This design was run with modified .lib files in place of the original ASAP7 PDK's. Gate delays, capacitances and power were changed (see the excerpt below), so these are not the results of the original ASAP7. The PDK's .lef, .gds and wire RC files are unchanged.

--- config.mk ---
export PLATFORM = asap7
export DESIGN_NAME = bet_trit_shift_reg
export DESIGN_NICKNAME = d
export VERILOG_FILES = /design/src/rtl/bet_trit_shift_reg.sv
export SDC_FILE = /design/constraint.sdc
export NUM_CORES = 1
export LEC_CHECK = 0
export BC_NLDM_LIB_FILES = /design/modified/asap7sc7p5t_AO_RVT_FF_nldm_211120.lib /design/modified/asap7sc7p5t_INVBUF_RVT_FF_nldm_220122.lib /design/modified/asap7sc7p5t_OA_RVT_FF_nldm_211120.lib /design/modified/asap7sc7p5t_SIMPLE_RVT_FF_nldm_211120.lib /design/modified/asap7sc7p5t_SEQ_RVT_FF_nldm_220123.lib
export BUFFER_PORTS_ARGS = -buffer_cell BUFx2_ASAP7_75t_R
export CORE_UTILIZATION = 52
export CORNER = BC
export DETAILED_ROUTE_END_ITERATION = 12
export GPL_TIMING_DRIVEN = 0
export PLACE_DENSITY = 0.8
export SLEW_MARGIN = 30
export SYNTH_ARGS = -nofsm -noshare
export SYNTH_HDL_FRONTEND = slang
export SYNTH_SLANG_ARGS = --single-unit
export TNS_END_PERCENT = 1
--- constraint.sdc ---
# times in ps, capacitances in fF
create_clock -name clk -period 290 [get_ports clk]
set_input_delay 14.5 -clock clk [delete_from_list [all_inputs] [get_ports clk]]
set_output_delay 14.5 -clock clk [all_outputs]
set_load 1 [all_outputs]
--- src/rtl/bet_trit_shift_reg.sv ---
// Binary-encoded-ternary shift register with hold, parallel load, shift-up
// and base-3 increment. It has a sticky error flag that is set by illegal codes.
module bet_trit_shift_reg #(
  parameter int N_TRITS = 4
) (
  input  logic                   clk,
  input  logic                   rst_n,
  input  logic [1:0]             mode,
  input  logic [2*N_TRITS-1:0]   d,
  input  logic [1:0]             sin,
  input  logic                   err_clr,
  output logic [2*N_TRITS-1:0]   q,
  output logic [1:0]             sout,
  output logic                   wrap,
  output logic                   err
);

  typedef enum logic [1:0] {
    MODE_HOLD  = 2'b00,
    MODE_LOAD  = 2'b01,
    MODE_SHIFT = 2'b10,
    MODE_INC   = 2'b11
  } mode_e;

  localparam logic [1:0] BET_0   = 2'b01;
  localparam logic [1:0] BET_1   = 2'b11;
  localparam logic [1:0] BET_2   = 2'b10;
  localparam logic [1:0] BET_BAD = 2'b00;

  localparam logic [2*N_TRITS-1:0] Q_ZERO = {N_TRITS{BET_0}};

  logic [2*N_TRITS-1:0] q_nxt;
  logic [1:0]           sout_nxt;
  logic                 wrap_nxt;
  logic                 err_nxt;

  logic                 d_legal;
  logic                 err_set;
  logic [2*N_TRITS+1:0] q_ext;
  logic [2*N_TRITS-1:0] q_inc;
  logic                 carry;
  logic [1:0]           trit;

  // NOTE: every always_comb output gets a default first, so no path can infer a latch.
  always_comb begin
    d_legal = 1'b1;
    for (int i = 0; i < N_TRITS; i++) begin
      if (d[2*i +: 2] == BET_BAD) d_legal = 1'b0;
    end

    // Shift-up is a concatenation: the low part becomes the new word,
    // and the top trit falls out into sout.
    q_ext = {q, sin};

    // Ripple carry: a trit 2 rolls over to 0 and passes the carry upward.
    carry = 1'b1;
    q_inc = q;
    for (int i = 0; i < N_TRITS; i++) begin
      trit = q[2*i +: 2];
      if (carry) begin
        unique case (trit)
          BET_0:   begin q_inc[2*i +: 2] = BET_1; carry = 1'b0; end
          BET_1:   begin q_inc[2*i +: 2] = BET_2; carry = 1'b0; end
          BET_2:   q_inc[2*i +: 2] = BET_0;
          default: begin q_inc[2*i +: 2] = BET_0; carry = 1'b0; end
        endcase
      end
    end

    q_nxt    = q;
    sout_nxt = sout;
    wrap_nxt = 1'b0;
    err_set  = 1'b0;

    unique case (mode_e'(mode))
      MODE_HOLD: ;
      MODE_LOAD: begin
        if (d_legal) q_nxt = d;
        else         err_set = 1'b1;
      end
      MODE_SHIFT: begin
        if (sin != BET_BAD) begin
          q_nxt    = q_ext[2*N_TRITS-1:0];
          sout_nxt = q_ext[2*N_TRITS+1 -: 2];
        end else begin
          err_set = 1'b1;
        end
      end
      MODE_INC: begin
        q_nxt    = q_inc;
        wrap_nxt = carry;
      end
      default: ;
    endcase

    // A new error outranks a clear in the same cycle.
    err_nxt = err_set | (err & ~err_clr);
  end

  // NOTE: sequential state uses non-blocking assignments only, so every register samples pre-edge values.
  always_ff @(posedge clk) begin
    if (!rst_n) begin
      q    <= Q_ZERO;
      sout <= BET_0;
      wrap <= 1'b0;
      err  <= 1'b0;
    end else begin
      q    <= q_nxt;
      sout <= sout_nxt;
      wrap <= wrap_nxt;
      err  <= err_nxt;
    end
  end

endmodule

--- asap7_excerpts/config.mk ---
# From asap7/config.mk (excerpt)
# The design's config.mk overrides what is set with ?=.
export DONT_USE_CELLS          = *x1p*_ASAP7* *xp*_ASAP7*
export DONT_USE_CELLS          += SDF* ICG*
export IO_PLACER_H             ?= M4
export IO_PLACER_V             ?= M5
export MIN_ROUTING_LAYER       ?= M2
export MIN_CLK_ROUTING_LAYER   ?= M4
export MAX_ROUTING_LAYER       ?= M7
--- asap7_excerpts/tech.lef ---
# From asap7/lef/asap7_tech_1x_201209.lef (excerpt)
LAYER M2
  TYPE ROUTING ;
  DIRECTION HORIZONTAL ;
  WIDTH 0.018 ;
  PITCH 0.045 0.036 ;
END M2
LAYER M3
  TYPE ROUTING ;
  DIRECTION VERTICAL ;
  PITCH 0.036 ;
  WIDTH 0.018 ;
END M3
LAYER M4
  TYPE ROUTING ;
  DIRECTION HORIZONTAL ;
  PITCH 0.048 ;
  WIDTH 0.024 ;
END M4
LAYER M5
  TYPE ROUTING ;
  DIRECTION VERTICAL ;
  PITCH 0.048 ;
  WIDTH 0.024 ;
END M5
LAYER M6
  TYPE ROUTING ;
  DIRECTION HORIZONTAL ;
  PITCH 0.064 ;
  WIDTH 0.032 ;
END M6
LAYER M7
  TYPE ROUTING ;
  DIRECTION VERTICAL ;
  PITCH 0.064 ;
  WIDTH 0.032 ;
  TYPE ROUTING ;
  DIRECTION VERTICAL ;
END M7
# From asap7/lef/asap7sc7p5t_28_R_1x_220121a.lef (excerpt)
SITE asap7sc7p5t
  CLASS CORE ;
  SIZE 0.054 BY 0.270 ;
END asap7sc7p5t
--- asap7_excerpts/setRC.tcl ---
# From asap7/setRC.tcl (excerpt)
# Resistance in kohm and capacitance in fF, per um of wire. Final timing uses extracted values instead.
set_layer_rc -layer M2 -resistance 4.62311E-02 -capacitance 1.84542E-01
set_layer_rc -layer M3 -resistance 3.63251E-02 -capacitance 1.53955E-01
set_layer_rc -layer M4 -resistance 2.03083E-02 -capacitance 1.89434E-01
set_layer_rc -layer M5 -resistance 1.93005E-02 -capacitance 1.71593E-01
set_layer_rc -layer M6 -resistance 1.18619E-02 -capacitance 1.76146E-01
set_layer_rc -layer M7 -resistance 1.25311E-02 -capacitance 1.47030E-01
set_wire_rc -signal -resistance 3.23151E-02 -capacitance 1.73323E-01
set_wire_rc -clock -resistance 5.13971E-02 -capacitance 1.44549E-01
--- asap7_excerpts/modified/cells.lib ---
/* Modified .lib (not the original ASAP7 values) */
/* An excerpt, not the whole library; the values are the modified ones that the flow read. Cells:
   for some kinds of gate, the type with the most instances after synthesis of run 1. Some cells of
   the worst setup path after layout of run 1 are included. Delay tables are given for some arcs of
   that path, cut to the rows and columns near its slews and loads. Where several tables fit an
   arc's edges, the slowest sets its delay; tables that set no delay on this path are left out.
   Further tables are examples, with their first few index points only. All files have the units and
   conditions of the first. Other cells, attributes and tables are omitted. */
/* /design/modified/asap7sc7p5t_AO_RVT_FF_nldm_211120.lib (modified) */
library (asap7sc7p5t_AO_RVT_FF_nldm_211120) {
  delay_model : table_lookup;
  capacitive_load_unit (1,ff);
  leakage_power_unit : "1pW";
  time_unit : "1ps";
  voltage_unit : "1V";
  input_threshold_pct_fall : 50;
  input_threshold_pct_rise : 50;
  nom_voltage : 0.77;
  output_threshold_pct_fall : 50;
  output_threshold_pct_rise : 50;
  slew_lower_threshold_pct_fall : 10;
  slew_lower_threshold_pct_rise : 10;
  slew_upper_threshold_pct_fall : 90;
  slew_upper_threshold_pct_rise : 90;
  lu_table_template (delay_template_7x7_x1) {
    variable_1 : input_net_transition;
    variable_2 : total_output_net_capacitance;
  }
  cell (AO21x1_ASAP7_75t_R) {
    area : 0.08748;
    leakage_power () {
      value : 43.468;
    }
    pin (Y) {
      direction : output;
      function : "(A1 * A2) + (B)";
      max_capacitance : 46.08;
      timing () {
        related_pin : "A1";
        timing_sense : positive_unate;
        timing_type : combinational;
        cell_rise (delay_template_7x7_x1) {
          index_1 ("5, 10, 20");
          index_2 ("0.72, 1.44, 2.88");
          values ( \
            "14.6435, 17.345, 22.1836", \
            "15.6862, 18.392, 23.2243", \
            "17.4126, 20.1679, 25.0515" \
          );
        }
      }
    }
    pin (A1) {
      direction : input;
      capacitance : 0.682009;
    }
    pin (A2) {
      direction : input;
      capacitance : 0.69759;
    }
    pin (B) {
      direction : input;
      capacitance : 0.697909;
    }
  }
}
/* /design/modified/asap7sc7p5t_INVBUF_RVT_FF_nldm_220122.lib (modified) */
library (asap7sc7p5t_INVBUF_RVT_FF_nldm_211120) {
  lu_table_template (delay_template_7x7_x1) {
    variable_1 : input_net_transition;
    variable_2 : total_output_net_capacitance;
  }
  cell (BUFx3_ASAP7_75t_R) {
    area : 0.08748;
    leakage_power () {
      value : 48.2721;
    }
    pin (Y) {
      direction : output;
      function : "A";
      max_capacitance : 92.16;
      timing () {
        related_pin : "A";
        timing_sense : positive_unate;
        timing_type : combinational;
        cell_rise (delay_template_7x7_x1) {
          index_1 ("5, 10");
          index_2 ("1.44, 2.88");
          values ( \
            "13.6869, 15.6594", \
            "15.4908, 17.4376" \
          );
        }
      }
    }
    pin (A) {
      direction : input;
      capacitance : 0.728189;
    }
  }
  cell (INVx1_ASAP7_75t_R) {
    area : 0.04374;
    leakage_power () {
      value : 20.222;
    }
    pin (Y) {
      direction : output;
      function : "!A";
      max_capacitance : 46.08;
      timing () {
        related_pin : "A";
        timing_sense : negative_unate;
        timing_type : combinational;
        cell_rise (delay_template_7x7_x1) {
          index_1 ("5, 10, 20");
          index_2 ("0.72, 1.44, 2.88");
          values ( \
            "5.35398, 7.38976, 11.3761", \
            "6.87759, 9.12331, 13.0917", \
            "9.03379, 12.0168, 16.7173" \
          );
        }
      }
    }
    pin (A) {
      direction : input;
      capacitance : 0.738413;
    }
  }
}
/* /design/modified/asap7sc7p5t_OA_RVT_FF_nldm_211120.lib (modified) */
library (asap7sc7p5t_OA_RVT_FF_nldm_211120) {
  lu_table_template (delay_template_7x7_x1) {
    variable_1 : input_net_transition;
    variable_2 : total_output_net_capacitance;
  }
  power_lut_template (power_template_7x7_x1) {
    variable_1 : input_transition_time;
    variable_2 : total_output_net_capacitance;
  }
  cell (OA211x2_ASAP7_75t_R) {
    area : 0.11664;
    leakage_power () {
      value : 62.6259;
    }
    pin (Y) {
      direction : output;
      function : "(A1 * B * C) + (A2 * B * C)";
      max_capacitance : 92.16;
      timing () {
        related_pin : "B";
        timing_sense : positive_unate;
        timing_type : combinational;
        when : "(A1 * A2 * C)";
        cell_fall (delay_template_7x7_x1) {
          index_1 ("5, 10, 20");
          index_2 ("1.44, 2.88");
          values ( \
            "30.4294, 33.8553", \
            "32.3139, 35.7358", \
            "36.0358, 39.4627" \
          );
        }
      }
      internal_power () {
        related_pin : "C";
        when : "(!A1 * A2 * B)";
        rise_power (power_template_7x7_x1) {
          index_1 ("5, 10, 20");
          index_2 ("1.44, 2.88, 5.76");
          values ( \
            "0.362807, 0.372291, 0.386889", \
            "0.359442, 0.368606, 0.383329", \
            "0.355266, 0.363007, 0.367523" \
          );
        }
      }
    }
    pin (A1) {
      direction : input;
      capacitance : 0.589871;
    }
    pin (A2) {
      direction : input;
      capacitance : 0.621757;
    }
    pin (B) {
      direction : input;
      capacitance : 0.476349;
    }
    pin (C) {
      direction : input;
      capacitance : 0.487514;
    }
  }
}
/* /design/modified/asap7sc7p5t_SIMPLE_RVT_FF_nldm_211120.lib (modified) */
library (asap7sc7p5t_SIMPLE_RVT_FF_nldm_250407) {
  lu_table_template (delay_template_7x7) {
    variable_1 : input_net_transition;
    variable_2 : total_output_net_capacitance;
  }
  power_lut_template (power_template_7x7) {
    variable_1 : input_transition_time;
    variable_2 : total_output_net_capacitance;
  }
  cell (AND2x2_ASAP7_75t_R) {
    area : 0.08748;
    pin (Y) {
      direction : output;
      function : "(A * B)";
      max_capacitance : 92.16;
      timing () {
        related_pin : "A";
        timing_sense : positive_unate;
        timing_type : combinational;
        cell_rise (delay_template_7x7) {
          index_1 ("40, 80");
          index_2 ("1.44, 2.88, 5.76");
          values ( \
            "27.6557, 31.2293, 37.365", \
            "32.366, 36.0552, 42.2799" \
          );
        }
      }
    }
    pin (A) {
      direction : input;
      capacitance : 0.588148;
    }
    pin (B) {
      direction : input;
      capacitance : 0.600091;
    }
  }
  cell (AND4x1_ASAP7_75t_R) {
    area : 0.10206;
    cell_leakage_power : 27.9905;
    leakage_power () {
      value : 27.9905;
    }
    pin (Y) {
      direction : output;
      function : "(A * B * C * D)";
      max_capacitance : 46.08;
    }
    pin (A) {
      direction : input;
      capacitance : 0.683894;
    }
    pin (B) {
      direction : input;
      capacitance : 0.638413;
    }
    pin (C) {
      direction : input;
      capacitance : 0.636595;
    }
    pin (D) {
      direction : input;
      capacitance : 0.655258;
    }
  }
  cell (NAND2x1_ASAP7_75t_R) {
    area : 0.08748;
    cell_leakage_power : 29.9393;
    leakage_power () {
      value : 29.9393;
    }
    pin (Y) {
      direction : output;
      function : "(!A) + (!B)";
      max_capacitance : 46.08;
      timing () {
        related_pin : "A";
        timing_sense : negative_unate;
        timing_type : combinational;
        cell_rise (delay_template_7x7) {
          index_1 ("5, 10, 20");
          index_2 ("0.72, 1.44");
          values ( \
            "7.83249, 9.85477", \
            "9.48792, 11.5223", \
            "12.4172, 14.8378" \
          );
        }
      }
      internal_power () {
        related_pin : "B";
        rise_power (power_template_7x7) {
          index_1 ("5, 10");
          index_2 ("0.72, 1.44");
          values ( \
            "0.269352, 0.294488", \
            "0.245665, 0.267473" \
          );
        }
      }
    }
    pin (A) {
      direction : input;
      capacitance : 1.3703;
    }
    pin (B) {
      direction : input;
      capacitance : 1.3723;
    }
  }
  cell (NOR2x1_ASAP7_75t_R) {
    area : 0.08748;
    cell_leakage_power : 29.8174;
    leakage_power () {
      value : 29.8174;
    }
    pin (Y) {
      direction : output;
      function : "(!A * !B)";
      max_capacitance : 46.08;
    }
    pin (A) {
      direction : input;
      capacitance : 1.37269;
    }
    pin (B) {
      direction : input;
      capacitance : 1.39128;
    }
  }
  cell (NOR3x1_ASAP7_75t_R) {
    area : 0.16038;
    pin (Y) {
      direction : output;
      function : "(!A * !B * !C)";
      max_capacitance : 46.08;
      timing () {
        related_pin : "C";
        timing_sense : negative_unate;
        timing_type : combinational;
        cell_fall (delay_template_7x7) {
          index_1 ("10, 20, 40, 80");
          index_2 ("1.44, 2.88");
          values ( \
            "17.7188, 22.6728", \
            "21.9932, 27.0196", \
            "28.6894, 34.902", \
            "37.9242, 45.9162" \
          );
        }
      }
    }
    pin (A) {
      direction : input;
      capacitance : 1.80839;
    }
    pin (B) {
      direction : input;
      capacitance : 1.75958;
    }
    pin (C) {
      direction : input;
      capacitance : 1.71007;
    }
  }
  cell (OR2x2_ASAP7_75t_R) {
    area : 0.08748;
    pin (Y) {
      direction : output;
      function : "(A) + (B)";
      max_capacitance : 92.16;
      timing () {
        related_pin : "A";
        timing_sense : positive_unate;
        timing_type : combinational;
        cell_fall (delay_template_7x7) {
          index_1 ("10, 20, 40");
          index_2 ("1.44, 2.88, 5.76");
          values ( \
            "16.3816, 18.6403, 22.413", \
            "18.4377, 20.6973, 24.4658", \
            "21.6024, 23.9373, 27.8087" \
          );
        }
      }
    }
    pin (A) {
      direction : input;
      capacitance : 0.654496;
    }
    pin (B) {
      direction : input;
      capacitance : 0.652128;
    }
  }
  cell (OR3x1_ASAP7_75t_R) {
    area : 0.08748;
    cell_leakage_power : 42.2279;
    leakage_power () {
      value : 42.2279;
    }
    pin (Y) {
      direction : output;
      function : "(A) + (B) + (C)";
      max_capacitance : 46.08;
    }
    pin (A) {
      direction : input;
      capacitance : 0.745212;
    }
    pin (B) {
      direction : input;
      capacitance : 0.699033;
    }
    pin (C) {
      direction : input;
      capacitance : 0.736746;
    }
  }
}
/* /design/modified/asap7sc7p5t_SEQ_RVT_FF_nldm_220123.lib (modified) */
library (asap7sc7p5t_SEQ_RVT_FF_nldm_220123) {
  lu_table_template (delay_template_7x7) {
    variable_1 : input_net_transition;
    variable_2 : total_output_net_capacitance;
  }
  power_lut_template (passive_power_template_7x1) {
    variable_1 : input_transition_time;
  }
  cell (DFFHQNx1_ASAP7_75t_R) {
    area : 0.2916;
    leakage_power () {
      value : 102.475;
    }
    pin (QN) {
      direction : output;
      function : "IQN";
      max_capacitance : 46.08;
      timing () {
        related_pin : "CLK";
        timing_sense : non_unate;
        timing_type : rising_edge;
        cell_rise (delay_template_7x7) {
          index_1 ("20, 40");
          index_2 ("1.44, 2.88, 5.76");
          values ( \
            "58.9517, 66.7391, 79.778", \
            "64.2598, 72.0444, 85.0817" \
          );
        }
      }
    }
    pin (CLK) {
      direction : input;
      capacitance : 0.673393;
      internal_power () {
        when : "(!D * !QN)";
        fall_power (passive_power_template_7x1) {
          index_1 ("5, 10");
          values ( \
            "0.883225, 0.876096" \
          );
        }
      }
    }
    pin (D) {
      direction : input;
      capacitance : 0.801542;
    }
    ff (IQN,IQNN) {
      clocked_on : "CLK";
      next_state : "!D";
    }
  }
}
# results with the modified .lib
After elaboration in Yosys (flattened, before gate mapping)
Cells that the tools add are included.

Order comparisons: 0. Multipliers: 0. Muxes and demuxes: 23. Bitwise logic cells: 3. Shifts and indexed selects: 0. Eq/ne operators: 20. Add/sub/neg operators: 0. Reduce and logical (&&, ||, !) cells: 12. Divide/modulo/power cells: 0.

Operator list (count): $pmux 8 s3 (1); $eq 2x2->1 const B (10); $mux 8 (2); $pmux 2 s2 (4); $mux 1 (12); $reduce_and 4->1 (3); $eq 2x1->1 const B (5); $ne 2x2->1 const B (5); $logic_not 2->1 (4); $mux 2 (3); $reduce_and 3->1 (2); $reduce_bool 3->1 (1); $pmux 1 s2 (1); $reduce_and 2->1 (1); $reduce_bool 2->1 (1); $and 1x1->1 (1); $not 1->1 (1); $or 1x1->1 (1).

Bits in read-only memories: 0. Memory bits (writable): 0. Bits in registers: 12. Memories: 0. Bits in latches: 0. Bits of input ports: 15.

Logic depth before layout (Yosys ltp)
Gate-level depths: netlist of run 1.

Depth after elaboration: 8. Mapped depth: 6. Gate-level depth less buffers: 5.

Worst setup path before layout of run 1
Ideal clock, no wire load.

Path type: reg-to-reg. Start point: register q[4]. End point: register q[7]. Path buffers: 0. Arrival: 210.3 ps. Stages on the path, launching flop included: 6. Data required time: 273.9 ps. Slack: 63.6 ps. Clock period less this slack: 226.4 ps. Cells stage by stage: DFFHQNx1 AND2x2 AND5x2 NOR3x1 OR2x2 OA211x2.

Longest elaborated chain between the ends: 5.

RTL lines: start, declared (line 12) `output logic [2*N_TRITS-1:0] q,`; start signal, assigned (line 108) `q <= q_nxt;`; $eq 2x2->1 (line 61) `unique case (trit)`; $mux 1 (line 61); $mux 1 (line 60) `if (carry) begin`; $ne 2x2->1 (no source line); $reduce_and 4->1 (no source line).

Every way passes these cells. A chain may end at the register's enable or synchronous reset.

Worst setup path after layout of run 1
Same ends and word-level chain as after synthesis.

Cells and area after synthesis of run 1, for the excerpt's cell types
Instances and area: INVx1 (count 14, total area 0.612 um^2); NAND2x1 (count 13, total area 1.137 um^2); DFFHQNx1 (count 12, total area 3.499 um^2); OA211x2 (count 10, total area 1.166 um^2); OR3x1 (count 8, total area 0.700 um^2); AO21x1 (count 7, total area 0.612 um^2); BUFx3 (count 3, total area 0.262 um^2); NOR2x1 (count 3, total area 0.262 um^2); AND4x1 (count 2, total area 0.204 um^2); AND2x2 (count 2, total area 0.175 um^2); OR2x2 (count 2, total area 0.175 um^2); NOR3x1 (count 1, total area 0.160 um^2); other types (13) (count 26, total area 3.164 um^2); total (count 103, total area 12.131 um^2).

Cell delays on the worst setup path of the routed design of run 1
Extracted parasitics: loads include the wires, and delays are computed at the effective capacitance, not at the whole load.

Path type: reg-to-reg. Launch clock arrival: 38.7 ps.

Arcs: DFFHQNx1 (timing arc CLK -> QN, edge in and out rise -> rise, wire delay to the input 0.0 ps, slew at the input 25.6 ps, fanout 5, output load 5.45 fF, arc delay 79.7 ps); AND2x2 (timing arc A -> Y, edge in and out rise -> rise, wire delay to the input 0.3 ps, slew at the input 59.0 ps, fanout 1, output load 1.12 fF, arc delay 29.1 ps); AND5x2 (timing arc D -> Y, edge in and out rise -> rise, wire delay to the input 0.1 ps, slew at the input 11.7 ps, fanout 3, output load 3.33 fF, arc delay 46.0 ps); NOR3x1 (timing arc C -> Y, edge in and out rise -> fall, wire delay to the input 0.2 ps, slew at the input 24.9 ps, fanout 2, output load 1.48 fF, arc delay 23.8 ps); OR2x2 (timing arc A -> Y, edge in and out fall -> fall, wire delay to the input 0.1 ps, slew at the input 25.8 ps, fanout 1, output load 0.50 fF, arc delay 17.9 ps); OA211x2 (timing arc B -> Y, edge in and out fall -> fall, wire delay to the input 0.0 ps, slew at the input 5.5 ps, fanout 1, output load 0.83 fF, arc delay 29.1 ps).

Arrival: 265.0 ps. Data required time: 332.0 ps. Slack: 67.0 ps.

# results with the modified .lib
==> results of run 1 <==
-- area by class of cell --
cell class / instances / area share
Timing Repair Buffer: 27 / 0.127
Sequential cell: 12 / 0.226
Multi-Input combinational cell: 71 / 0.490
Tap cell: 34 / 0.0642
Inverter: 16 / 0.0472
Buffer: 4 / 0.0217
Clock buffer: 4 / 0.0236
-- logic make-up after synthesis --
group / after synthesis / synth area share
AOI/OAI and AO/OA: 35 / 0.335
buffers and inverters: 20 / 0.0877
DFF: 12 / 0.288
and+or+nand+nor: 36 / 0.288
-- cells in the final DEF (no fill, tap or decap) --
| master | netlist | layout |
|---|---|---|
| AOI21x1_ASAP7_75t_R | 1 | 1 |
| OA211x2_ASAP7_75t_R | 10 | 10 |
| OA22x2_ASAP7_75t_R | 2 | 2 |
| AO221x1_ASAP7_75t_R | 4 | 4 |
| NOR3x1_ASAP7_75t_R | 1 | 1 |
| AND2x2_ASAP7_75t_R | 2 | 2 |
| AO32x1_ASAP7_75t_R | 1 | 1 |
| BUFx2_ASAP7_75t_R | 1 | 31 |
| AO21x1_ASAP7_75t_R | 7 | 7 |
| AND5x2_ASAP7_75t_R | 1 | 1 |
| OR3x2_ASAP7_75t_R | 1 | 1 |
| BUFx3_ASAP7_75t_R | 3 | 3 |
| OAI22x1_ASAP7_75t_R | 2 | 2 |
| INVx1_ASAP7_75t_R | 14 | 14 |
| OA21x2_ASAP7_75t_R | 7 | 7 |
| BUFx6f_ASAP7_75t_R | 0 | 1 |
| INVx2_ASAP7_75t_R | 2 | 2 |
| OR2x2_ASAP7_75t_R | 2 | 2 |
| AOI211x1_ASAP7_75t_R | 1 | 1 |
| AND4x1_ASAP7_75t_R | 2 | 2 |
| OR4x1_ASAP7_75t_R | 2 | 2 |
| NOR2x1_ASAP7_75t_R | 3 | 3 |
| DFFHQNx1_ASAP7_75t_R | 12 | 12 |
| NAND2x1_ASAP7_75t_R | 13 | 13 |
| AND3x1_ASAP7_75t_R | 1 | 1 |
| OR3x1_ASAP7_75t_R | 8 | 8 |
-- layer usage --
metal	share of wire	wire, um	track usage	up-vias
M4	0.13	34	0.0296	21
M1	-	-	-	432
M6	0	0	0	0
M2	0.34	89	0.151	547
M7	0	0	0	-
M5	0.069	18	0.0371	0
M3	0.45	117	0.141	85
-- worst max-delay path by stage --
stage	end	slack, ps	depth (start not counted)
floorplan	q[7]	64	5
global placement	q[7]	58	5
detailed placement	q[7]	57	5
CTS	q[7]	67	5
global route	q[7]	63	5
finish	q[7]	67	5
-- through the flow --
step | hold slack [ps] | worst slack (ps) | cell area [um^2]
final | 4.62 | 67.0 | 15.5
after global routing | 5.96 | 62.5 | 15.5
after global placement | 39.3 | 58.1 | 15.0
after detailed placement | 39.5 | 57.3 | 15.0
after floorplan | 13.1 | 63.6 | 12.1
after CTS | 4.47 | 67.1 | 15.5
-- flip-flops by register name, summed over array words and instances (netlist names) --
signal and cells:
q 8, sout 2, err 1, wrap 1
-- worst max-delay path, stage by stage, from the launching register on --
cell                  delay [ps]
DFFHQNx1_ASAP7_75t_R          80
AND2x2_ASAP7_75t_R            29
AND5x2_ASAP7_75t_R            46
NOR3x1_ASAP7_75t_R            24
OR2x2_ASAP7_75t_R             18
OA211x2_ASAP7_75t_R           29
-- cell usage after synthesis --
| cell type | number | share of area |
|---|---|---|
| AO32x1_ASAP7_75t_R | 1 | 0.0096 |
| NAND2x1_ASAP7_75t_R | 13 | 0.094 |
| DFFHQNx1_ASAP7_75t_R | 12 | 0.29 |
| OR2x2_ASAP7_75t_R | 2 | 0.014 |
| OR3x1_ASAP7_75t_R | 8 | 0.058 |
| INVx1_ASAP7_75t_R | 14 | 0.050 |
| OR4x1_ASAP7_75t_R | 2 | 0.017 |
| OR3x2_ASAP7_75t_R | 1 | 0.0084 |
| OA22x2_ASAP7_75t_R | 2 | 0.024 |
| BUFx2_ASAP7_75t_R | 1 | 0.0060 |
| AND2x2_ASAP7_75t_R | 2 | 0.014 |
| AO221x1_ASAP7_75t_R | 4 | 0.048 |
| AND4x1_ASAP7_75t_R | 2 | 0.017 |
| AO21x1_ASAP7_75t_R | 7 | 0.050 |
| AND5x2_ASAP7_75t_R | 1 | 0.024 |
| OAI22x1_ASAP7_75t_R | 2 | 0.024 |
| BUFx3_ASAP7_75t_R | 3 | 0.022 |
| INVx2_ASAP7_75t_R | 2 | 0.0096 |
| OA21x2_ASAP7_75t_R | 7 | 0.059 |
| AOI21x1_ASAP7_75t_R | 1 | 0.0096 |
| AOI211x1_ASAP7_75t_R | 1 | 0.014 |
| OA211x2_ASAP7_75t_R | 10 | 0.096 |
| NOR3x1_ASAP7_75t_R | 1 | 0.013 |
| AND3x1_ASAP7_75t_R | 1 | 0.0072 |
| NOR2x1_ASAP7_75t_R | 3 | 0.022 |
-- power breakdown --
| group | leakage, uW | internal [uW] | switching, uW |
|---|---|---|---|
| Combinational | 0.00350 | 29.2 | 25.3 |
| Sequential | 0.00121 | 81.8 | 6.05 |
| Clock | 0.0000965 | 25.2 | 28.0 |
==> summary by stage, run 1 <==
Clock network
After clock tree synthesis, the clock-pin slew on the worst setup and hold paths is around 26 ps. The longest clock path from root to sink contains 2 buffers. The number of clock buffers added by TritonCTS is 3. The cell sitting at the root of the clock tree is a BUFx2_ASAP7_75t_R. The post-CTS resize count is 0. The cts-stage hold buffer count is 1.

Counting every sink on the clock net gives 12. The later-pin clock latency in the skew report is just under 40 ps. In this run the post-CTS setup repair buffer count came out at 0. CTS built an H-tree with a depth of 1. The clock tree from TritonCTS is done.

Synthesis
The synthesized area per cell is around 0.12 um^2. The flop and latch count out of synthesis is 12. The part of the Yosys area used for sequential elements is 0.288.

The net count of the mapped netlist is about 120. The number of warning messages in the yosys log is 1. The number of different library cells in the post-synthesis netlist is 25. In this run the cell area of the synthesized design comes to around 12 um^2. The cell count after synthesis came out at ~100.

Critical path
STA classifies the critical path startpoint as a register. Data on the critical path is required at its endpoint by ~330 ps. STA puts the critical path data arrival time at approximately 270 ps. The critical path class is reg2reg.

Across all register-to-register paths, the minimum setup slack is around 67 ps. The critical path starts at q[4]. The number of cells on the worst reg-to-reg path is 5. In this run the critical register-to-register path is captured at q[7]. The beginning of the worst register-to-register path is q[4]. STA classifies the critical path endpoint as a register. In this run the worst path has a maximum fanout of 5.

Layout
The non-filler instance count after layout is ~170. The multi-input combinational cell area is 7.57 um^2. The layout overhead on the synthesized area is 27.4%. At the end of the flow the core is filled with cells to 0.709. After filler insertion, the fill cell instance count of the layout stands at 120.

The ratio of cells with drive above 1 in the final layout is 0.463. The final net count is 150. The area used by sequential logic in the layout is 3.50 um^2.

The antenna diode count is 0.

Timing
The number of pins with negative max-slew slack in the final report is 0. Setup violations remaining at the end of the flow were counted as 0. The final count of hold timing violations is 0. Static timing analysis puts the maximum clock frequency at 4.48 GHz. The minimum period implied by the final worst setup slack is between 200 and 250 ps. The slew at the pin closest to its max-slew limit is 61.4 ps.

The remaining max-slew budget at the tightest pin is 0.808. Setup repair after global routing left no endpoint under its margin. The final-layout setup total negative slack is 0 ps.

The share of the clock period used by the worst path is 0.769. The clock skew is about 2.3 ps.

Floorplan
The floorplan step defined a die boundary enclosing 46.6 um^2. The floorplan step defined a core boundary enclosing ~22 um^2. The count of standard-cell rows is 17.

For this design the top-level I/O count stands at 27. In this run the vertical extent of the chip is approximately 6.8 um. The die is just under 7 um wide.

The effective utilization at floorplan is 0.556.

Power and ir drop
The cell leakage power is between 0.004 and 0.005 uW. Across the VDD grid, the largest voltage drop is between 4 and 5 mV. The design draws slightly below 200 uW. Dividing total power by cell area gives a power density of between 10000 and 15000 nW/um^2.

Global routing
For this run the aggregate overflow at the end of global routing stands at 0. For this run, the total global-route usage over all layers was measured as 0.0729. The first global-routing pass estimated between 400 and 500 um of wire. The via count of the first global-routing pass was 1017. The maximum number of pins on one net before global-route repair is 11.

Routing
The final wirelength is between 200 and 300 um. The pre-antenna-repair detailed-routing pass consisted of 3 iterations. After the first detailed-routing iteration, the DRC count stood at 24.

Using the TritonRoute via totals, the vias-per-cell ratio works out to ~6.5. The total number of vias is roughly 1100. After detailed routing, the number of remaining DRC violations is 0.

The average wire length per cell after detail routing is ~1.5 um. In this run the remaining antenna-violating nets after routing total 0.

Hold path
The destination of the worst hold path is q[1]. The worst hold path passes through 4 cells. The min-delay analysis places its worst path in the category in2reg.

The startpoint identified for the worst hold timing path is d[1].

Run status
The run finished with clean final reports.

Placed design
The congestion estimate from routability-driven global placement came to around 0.5. Including well taps, the total number of placed cells is roughly 160. Buffers placed on the I/O ports in this run total 26. The total half-perimeter wirelength after legalization and detailed placement is around 200 um.

Flow run
The reported max-cap violation count is 0.
(Power assumes the default switching activity.)
==> run 2: changes to the inputs <==
Settings changed: CORE_UTILIZATION 52 to 47, PLACE_DENSITY 0.8 to 0.77.
Clock period 290 ps to 190 ps, I/O delays scaled along.
# results with the modified .lib
==> run 2 against run 1 <==
  * The run now ends with negative setup slack unresolved
  * Critical endpoint unchanged
  * Critical path type unchanged
  * Sequential cell count unchanged
  * Clock skew grew 0.90 ps
  * Utilization shrank 2.6 points
  * Register-to-register slack worse by 78 ps
  * Worst hold slack lost 2.7 ps
==> summary by stage, run 2 (synthesized netlist as in run 1, its figures left out) <==
Floorplan
The area inside the core boundary is 24.4 um^2 (was 21.8 um^2). The count of boundary I/O pins was 27 (unchanged). The effective utilization at floorplan is 0.497 (was 0.556).

The count of standard-cell rows is 18 (was 17). The die width is 7.08 um (was 6.83 um). The die area is 50.1 um^2 (was 46.6 um^2). The y dimension of the die is 7.08 um (was 6.83 um).

Layout
Most used cells in the layout excluding fill and tap cells: BUFx2_ASAP7_75t_R (31), BUFx3_ASAP7_75t_R (15), INVx1_ASAP7_75t_R (13), NAND2x1_ASAP7_75t_R (13), OA211x2_ASAP7_75t_R (10) (was BUFx2_ASAP7_75t_R (31), INVx1_ASAP7_75t_R (14), NAND2x1_ASAP7_75t_R (13)). The antenna diode count is 0 (unchanged). The most frequent standard cell in the layout excluding fill and tap cells was BUFx2_ASAP7_75t_R (unchanged). The multi-input combinational cell area came to 7.58 um^2 (was 7.57 um^2). The layout overhead on the synthesized area was 37.3% (was 27.4%). The fill cell instance count of the final layout came to 138 (was 120).

The largest register by flop count was q (unchanged). Largest registers: q (8), sout (2) (unchanged). The ratio of cells with drive above 1 in the final layout was 0.548 (was 0.463). The number of flip-flops under the largest register name was 8 (unchanged). The final net count is 162 (was 150). The non-filler instance count after layout is 182 (was 168).

The finished layout cell area came to 16.7 um^2 (was 15.5 um^2). The area used by sequential logic in the layout is 3.56 um^2 (was 3.50 um^2).

Routing
The total number of vias is 1144 (was 1085). The average wire length per cell after detail routing is 1.57 um (was 1.54 um). The via density per instance is 6.29 (was 6.46). The DRC marker count from the first detailed-route iteration is 24 (unchanged). The remaining routing DRC violations is 0 (unchanged).

The length of the first detailed-routing pass in iterations is 4 (was 3). The final wirelength is 286 um (was 259 um). The antenna violation net count after detailed routing is 0 (unchanged).

Power and ir drop
The overall power after layout is 310 uW (was 196 uW). The clock share of power is 0.255 (was 0.272). The share of total power in combinational logic is 0.321 (was 0.279). The register share of total power was 0.424 (was 0.449).

The power density normalized to cell area came to 18600 nW/um^2 (was 12700 nW/um^2). The cell internal power dissipation is 218 uW (was 136 uW). The maximum vdd drop was 8.09 mV (was 4.73 mV).

The cell leakage power is 0.00536 uW (was 0.00480 uW). The fraction of power spent switching nets is 0.296 (was 0.304). The net switching component of the power is 91.8 uW (was 59.4 uW).

Global routing
The M4 usage in global routing is 0.0326 (was 0.0296). The remaining global-route overflow is 0 (unchanged). The fraction of M2 tracks used by global routing is 0.143 (was 0.151). The first-pass GRT wire length was 471 um (was 417 um). The via count of the first global-routing pass is 1103 (was 1017).

The M3 track demand over resource in global routing is 0.157 (was 0.141). The maximum number of pins on one net before global-route repair is 11 (unchanged). The overall global routing resource usage was 0.0739 (was 0.0729). The busiest metal layer after global routing is M3 (was M2).

Timing
The final worst setup slack is -10.8 ps (was 67.0 ps). The remaining max-slew budget at the tightest pin came to 0.807 (was 0.808). The slew at the pin closest to its max-slew limit was 61.6 ps (was 61.4 ps). The number of pins with negative max-slew slack in the final report came to 0 (unchanged). The final count of hold timing violations is 0 (unchanged). The highest achievable clock rate is 4.98 GHz (was 4.48 GHz).

The minimum period implied by the final worst setup slack is 201 ps (was 223 ps). The clock skew is 3.22 ps (was 2.32 ps). The share of the clock period used by the worst path was 1.06 (was 0.769). Setup repair after global routing missed its margin: yes (was no). The setup-violating endpoint count in the final report is 5 (was 0).

Placed design
The count of input and output buffers is 26 (unchanged). The placement-stage cell area is 15.1 um^2 (was 15.0 um^2). The number of cells in the design after placement is 165 (was 163). The total half-perimeter wirelength after legalization and detailed placement came to 210 um (was 201 um). The global placer's final weighted congestion is 0.473 (was 0.498).

Clock network
The clock tree from TritonCTS was done (unchanged). The total CTS buffers is 3 (unchanged). The number of buffers between clock root and the deepest sink is 2 (unchanged). The clock-pin slew reported for the worst setup and hold paths after clock tree synthesis is 25 ps (was 26 ps). The clock net sink count is 12 (unchanged). The root buffer selected by CTS is BUFx2_ASAP7_75t_R (unchanged). The H-tree depth came to 1 (unchanged).

The later-pin clock latency in the skew report is 39 ps (about the same).

Run status
The final reports fail on negative setup slack. Run status: finished with violations (was completed).

Critical path
The worst stage delay on the critical path is 70 ps (was 80 ps). The startpoint kind of the worst setup timing path is a register (unchanged). The endpoint type of the worst setup path is a register (unchanged). The maximum fanout along the worst path is 3 (was 5). The required time of the critical path is 229 ps (was 332 ps). The worst-path cell with the longest stage delay is DFFHQNx2_ASAP7_75t_R (was DFFHQNx1_ASAP7_75t_R). The critical path class is reg2reg (unchanged).

List of cells traversed by the critical path: NOR2x1, AND5x2, NOR3x1, OR2x2, OA211x2 (was AND2x2, AND5x2, NOR3x1, OR2x2, OA211x2). The critical path arrival was 240 ps (was 265 ps).

Flow run
The reported max-cap violation count was 0 (unchanged).

Hold path
The path type of the worst min-delay path is in2reg (unchanged).
[run 2: cell types whose count changed in the layout (fill, tap and decap cells not counted), sizes merged]
cell / before / now
BUF: 35 / 47
[run 2: what timing repair did]
item,4_1_cts,5_1_grt
setup endpoints to repair,7,5
hold endpoints to repair,2,0
pin swaps,1,5
setup buffers,10,2
resized for setup,4,1
hold buffers,1,0
[run 2: path summary, 6_finish.rpt]
check        startpoint      end  slack (ps)  depth (start not counted)
max                q[3]     q[7]         -11                          5
max reg2reg        q[3]     q[7]         -11                          5
min reg2reg     sout[0]  sout[0]          66                          2
min                d[1]     q[1]           2                          4
[run 2: layout make-up]
class,instances,area share
Timing Repair Buffer,39,0.181
Sequential cell,12,0.214
Inverter,16,0.0447
Tap cell,36,0.0630
Clock buffer,4,0.0219
Multi-Input combinational cell,71,0.455
Buffer,4,0.0201
[run 2: metrics by stage]
stage               setup WS [ps]   util  hold slack (ps)  TNS, ps
global placement            -31.2  0.618             34.7     -133
detailed placement          -33.7  0.618             35.3     -139
global route                -13.7  0.682             1.85    -46.6
finish                      -10.8  0.682             1.90    -32.8
floorplan                   -26.2      -             8.10    -85.8
CTS                         -9.34  0.674             1.68    -25.1
[run 2: metal layers]
metal | vias to the layer above | routed length [um]
M1 | 456 | -
M2 | 574 | 94
M3 | 96 | 144
M4 | 18 | 32
M5 | 0 | 15
M6 | 0 | 0
M7 | - | 0
[run 2: critical path: cells and delay by family, from the launching register on]
family | cells | cell delay [ps]
compound gates | 1 | 29
flops | 1 | 70
simple gates | 4 | 101
[run 2: power groups by stage]
stage	logic [uW]	clock network (uW)	registers, uW
after floorplan	60.1	0	138
after global placement	82.2	0	139
after detailed placement	82.7	0	139
after CTS	97.1	79.2	131
after global routing	103	81.7	132
final	99.4	79.0	131
==> run 3: changes to the inputs <==
Settings changed: MAX_ROUTING_LAYER from default to M5, RECOVER_POWER from default to 100.
# results with the modified .lib
==> run 3 against run 2 <==
  * Critical endpoint unchanged
  * Via count is 2.2% lower
  * Clock power hardly changed
  * Routed wire length is 0.70% higher
  * Critical path depth stayed put
  * Setup slack better by 0.26 ps
  * The run still ends with negative setup slack unresolved
  * Die area stayed put
  * Register-to-register slack hardly changed
  * Non-clock buffer count stayed put
  * Utilization is 0.18 points lower
  * Final cell count stayed put
  * Sequential cell count stayed put
  * Largest power group unchanged
==> summary by stage, run 3 (synthesized netlist as in run 1, its figures left out) <==
Layout
The antenna diode count is 0 (unchanged). Most used cells in the layout excluding fill and tap cells: BUFx2_ASAP7_75t_R (34), INVx1_ASAP7_75t_R (13), NAND2x1_ASAP7_75t_R (13) (was BUFx2_ASAP7_75t_R (31), BUFx3_ASAP7_75t_R (15), INVx1_ASAP7_75t_R (13), NAND2x1_ASAP7_75t_R (13), OA211x2_ASAP7_75t_R (10)). The largest register by flop count is q (unchanged).

The number of flip-flops under the largest register name was 8 (unchanged). The non-filler instance count after layout is 182 (unchanged). The most frequent standard cell in the layout excluding fill and tap cells is BUFx2_ASAP7_75t_R (unchanged). The final net count is 162 (unchanged).

The fill cell instance count of the final layout is 139 (was 138). Largest registers: q (8), sout (2) (unchanged). The finished layout cell area is 16.6 um^2 (was 16.7 um^2).

The layout overhead on the synthesized area is 36.9% (was 37.3%). The ratio of cells with drive above 1 in the final layout was 0.548 (unchanged).

Floorplan
The die area is 50.1 um^2 (unchanged). The count of boundary I/O pins is 27 (unchanged). The die width is 7.08 um (unchanged). The area inside the core boundary was 24.4 um^2 (unchanged).

The y dimension of the die is 7.08 um (unchanged). The effective utilization at floorplan is 0.497 (unchanged). The count of standard-cell rows is 18 (unchanged).

Timing
Setup repair after global routing missed its margin: yes (unchanged). The final-layout setup total negative slack is -31.2 ps (was -32.8 ps). The minimum period implied by the final worst setup slack is 201 ps (about the same). The final count of hold timing violations is 0 (unchanged). The remaining max-slew budget at the tightest pin is 0.808 (was 0.807). The number of pins with negative max-slew slack in the final report is 0 (unchanged).

The slew at the pin closest to its max-slew limit was 61.3 ps (was 61.6 ps). The highest achievable clock rate is 4.99 GHz (was 4.98 GHz). The setup-violating endpoint count in the final report is 5 (unchanged).

The final worst setup slack was -10.6 ps (was -10.8 ps). The share of the clock period used by the worst path came to 1.06 (about the same). The clock skew is 3.02 ps (was 3.22 ps).

Routing
The DRC marker count from the first detailed-route iteration was 10 (was 24). The total number of vias is 1119 (was 1144). The average wire length per cell after detail routing is 1.58 um (was 1.57 um). The length of the first detailed-routing pass in iterations is 4 (unchanged).

The remaining routing DRC violations is 0 (unchanged). The antenna violation net count after detailed routing is 0 (unchanged). The via density per instance is 6.15 (was 6.29). The final wirelength is 288 um (was 286 um).

Clock network
The clock-pin slew reported for the worst setup and hold paths after clock tree synthesis is 25 ps (about the same). The H-tree depth is 1 (unchanged). The later-pin clock latency in the skew report was 39 ps (about the same).

The clock tree from TritonCTS is done (unchanged). The clock net sink count is 12 (unchanged). The total CTS buffers is 3 (unchanged).

The root buffer selected by CTS is BUFx2_ASAP7_75t_R (unchanged). The number of buffers between clock root and the deepest sink is 2 (unchanged).

Critical path
The endpoint type of the worst setup path is a register (unchanged). The required time of the critical path was 229 ps (about the same). The maximum fanout along the worst path was 3 (unchanged). The critical path class is reg2reg (unchanged). The critical path arrival is 240 ps (about the same). The startpoint kind of the worst setup timing path is a register (unchanged).

Placed design
The placement-stage cell area is 15.1 um^2 (unchanged). The global placer's final weighted congestion is 0.520 (was 0.473). The count of input and output buffers was 26 (unchanged). The total half-perimeter wirelength after legalization and detailed placement is 210 um (unchanged).

The setup slack at placement is -33.7 ps (about the same). The number of cells in the design after placement came to 165 (unchanged).

Hold path
The path type of the worst min-delay path is in2reg (unchanged).

Power and ir drop
The cell internal power dissipation was 217 uW (was 218 uW). The fraction of power spent switching nets was 0.298 (was 0.296). The share of total power in combinational logic is 0.320 (was 0.321). The maximum vdd drop is 8.11 mV (was 8.09 mV). The register share of total power is 0.424 (about the same). The power density normalized to cell area is 18600 nW/um^2 (about the same).

The cell leakage power came to 0.00532 uW (was 0.00536 uW). The clock share of power is 0.256 (was 0.255). The overall power after layout is 309 uW (was 310 uW).

The net switching component of the power was 92.1 uW (was 91.8 uW).

Global routing
The maximum number of pins on one net before global-route repair is 11 (unchanged). The first-pass GRT wire length is 471 um (unchanged). The overall global routing resource usage is 0.0960 (was 0.0739).

The via count of the first global-routing pass was 1101 (was 1103). The remaining global-route overflow is 0 (unchanged).

Run status
Violations in the final reports: negative setup slack (unchanged). Run status: finished with violations (unchanged).

Flow run
The reported max-cap violation count is 0 (unchanged).
-- run 3: metal layers --
metal / global-route usage / wire length (um) / vias up
M7: - / 0 / -
M6: - / 0 / 0
M5: 0.0247 / 15 / 0
M4: 0.0275 / 25 / 19
M3: 0.158 / 146 / 67
M2: 0.147 / 100 / 577
M1: - / - / 456
-- run 3: through the flow --
step | hold WS [ps] | utilization
detailed placement | 35.3 | 0.618
global placement | 34.7 | 0.618
global route | 1.81 | 0.680
finish | 1.81 | 0.680
floorplan | 8.10 | -
CTS | 1.68 | 0.674
-- run 3: layout make-up --
class,count,area (um^2),area share
multi-input combinational,71,7.58,0.457
sequential,12,3.56,0.214
timing repair buffer,39,2.97,0.179
tap,36,1.05,0.0632
inverter,16,0.744,0.0448
clock buffer,4,0.365,0.0219
buffer,4,0.335,0.0202
-- run 3: path summary, 6_finish.rpt --
path	cells past startpoint	endpoint	startpoint	slack, ps
setup / recovery	5	q[7]	q[3]	-11
hold / removal	4	q[1]	d[1]	2
hold reg to reg	2	sout[0]	sout[0]	66
setup reg to reg	5	q[7]	q[3]	-11
-- run 3: timing repair --
| item | in CTS | in global routing |
|---|---|---|
| pin swaps | 1 | 5 |
| setup endpoints to repair | 7 | 5 |
| hold endpoints to repair | 2 | 0 |
| resized for setup | 4 | 1 |
| setup buffers | 10 | 2 |
| hold buffers | 1 | 0 |
-- run 3: power groups by stage --
stage                     clock [uW]  sequential [uW]  combinational [uW]
after global routing            81.7              132                 102
final                           79.3              131                98.9
after global placement             0              139                82.2
after detailed placement           0              139                82.7
after floorplan                    0              138                60.1
after CTS                       79.2              131                97.1
-- run 3: critical path, stage by stage (launching register included) --
cell and delay, ps:
DFFHQNx2_ASAP7_75t_R 69, NOR2x1_ASAP7_75t_R 16, AND5x2_ASAP7_75t_R 48, NOR3x1_ASAP7_75t_R 19, OR2x2_ASAP7_75t_R 18, OA211x2_ASAP7_75t_R 29
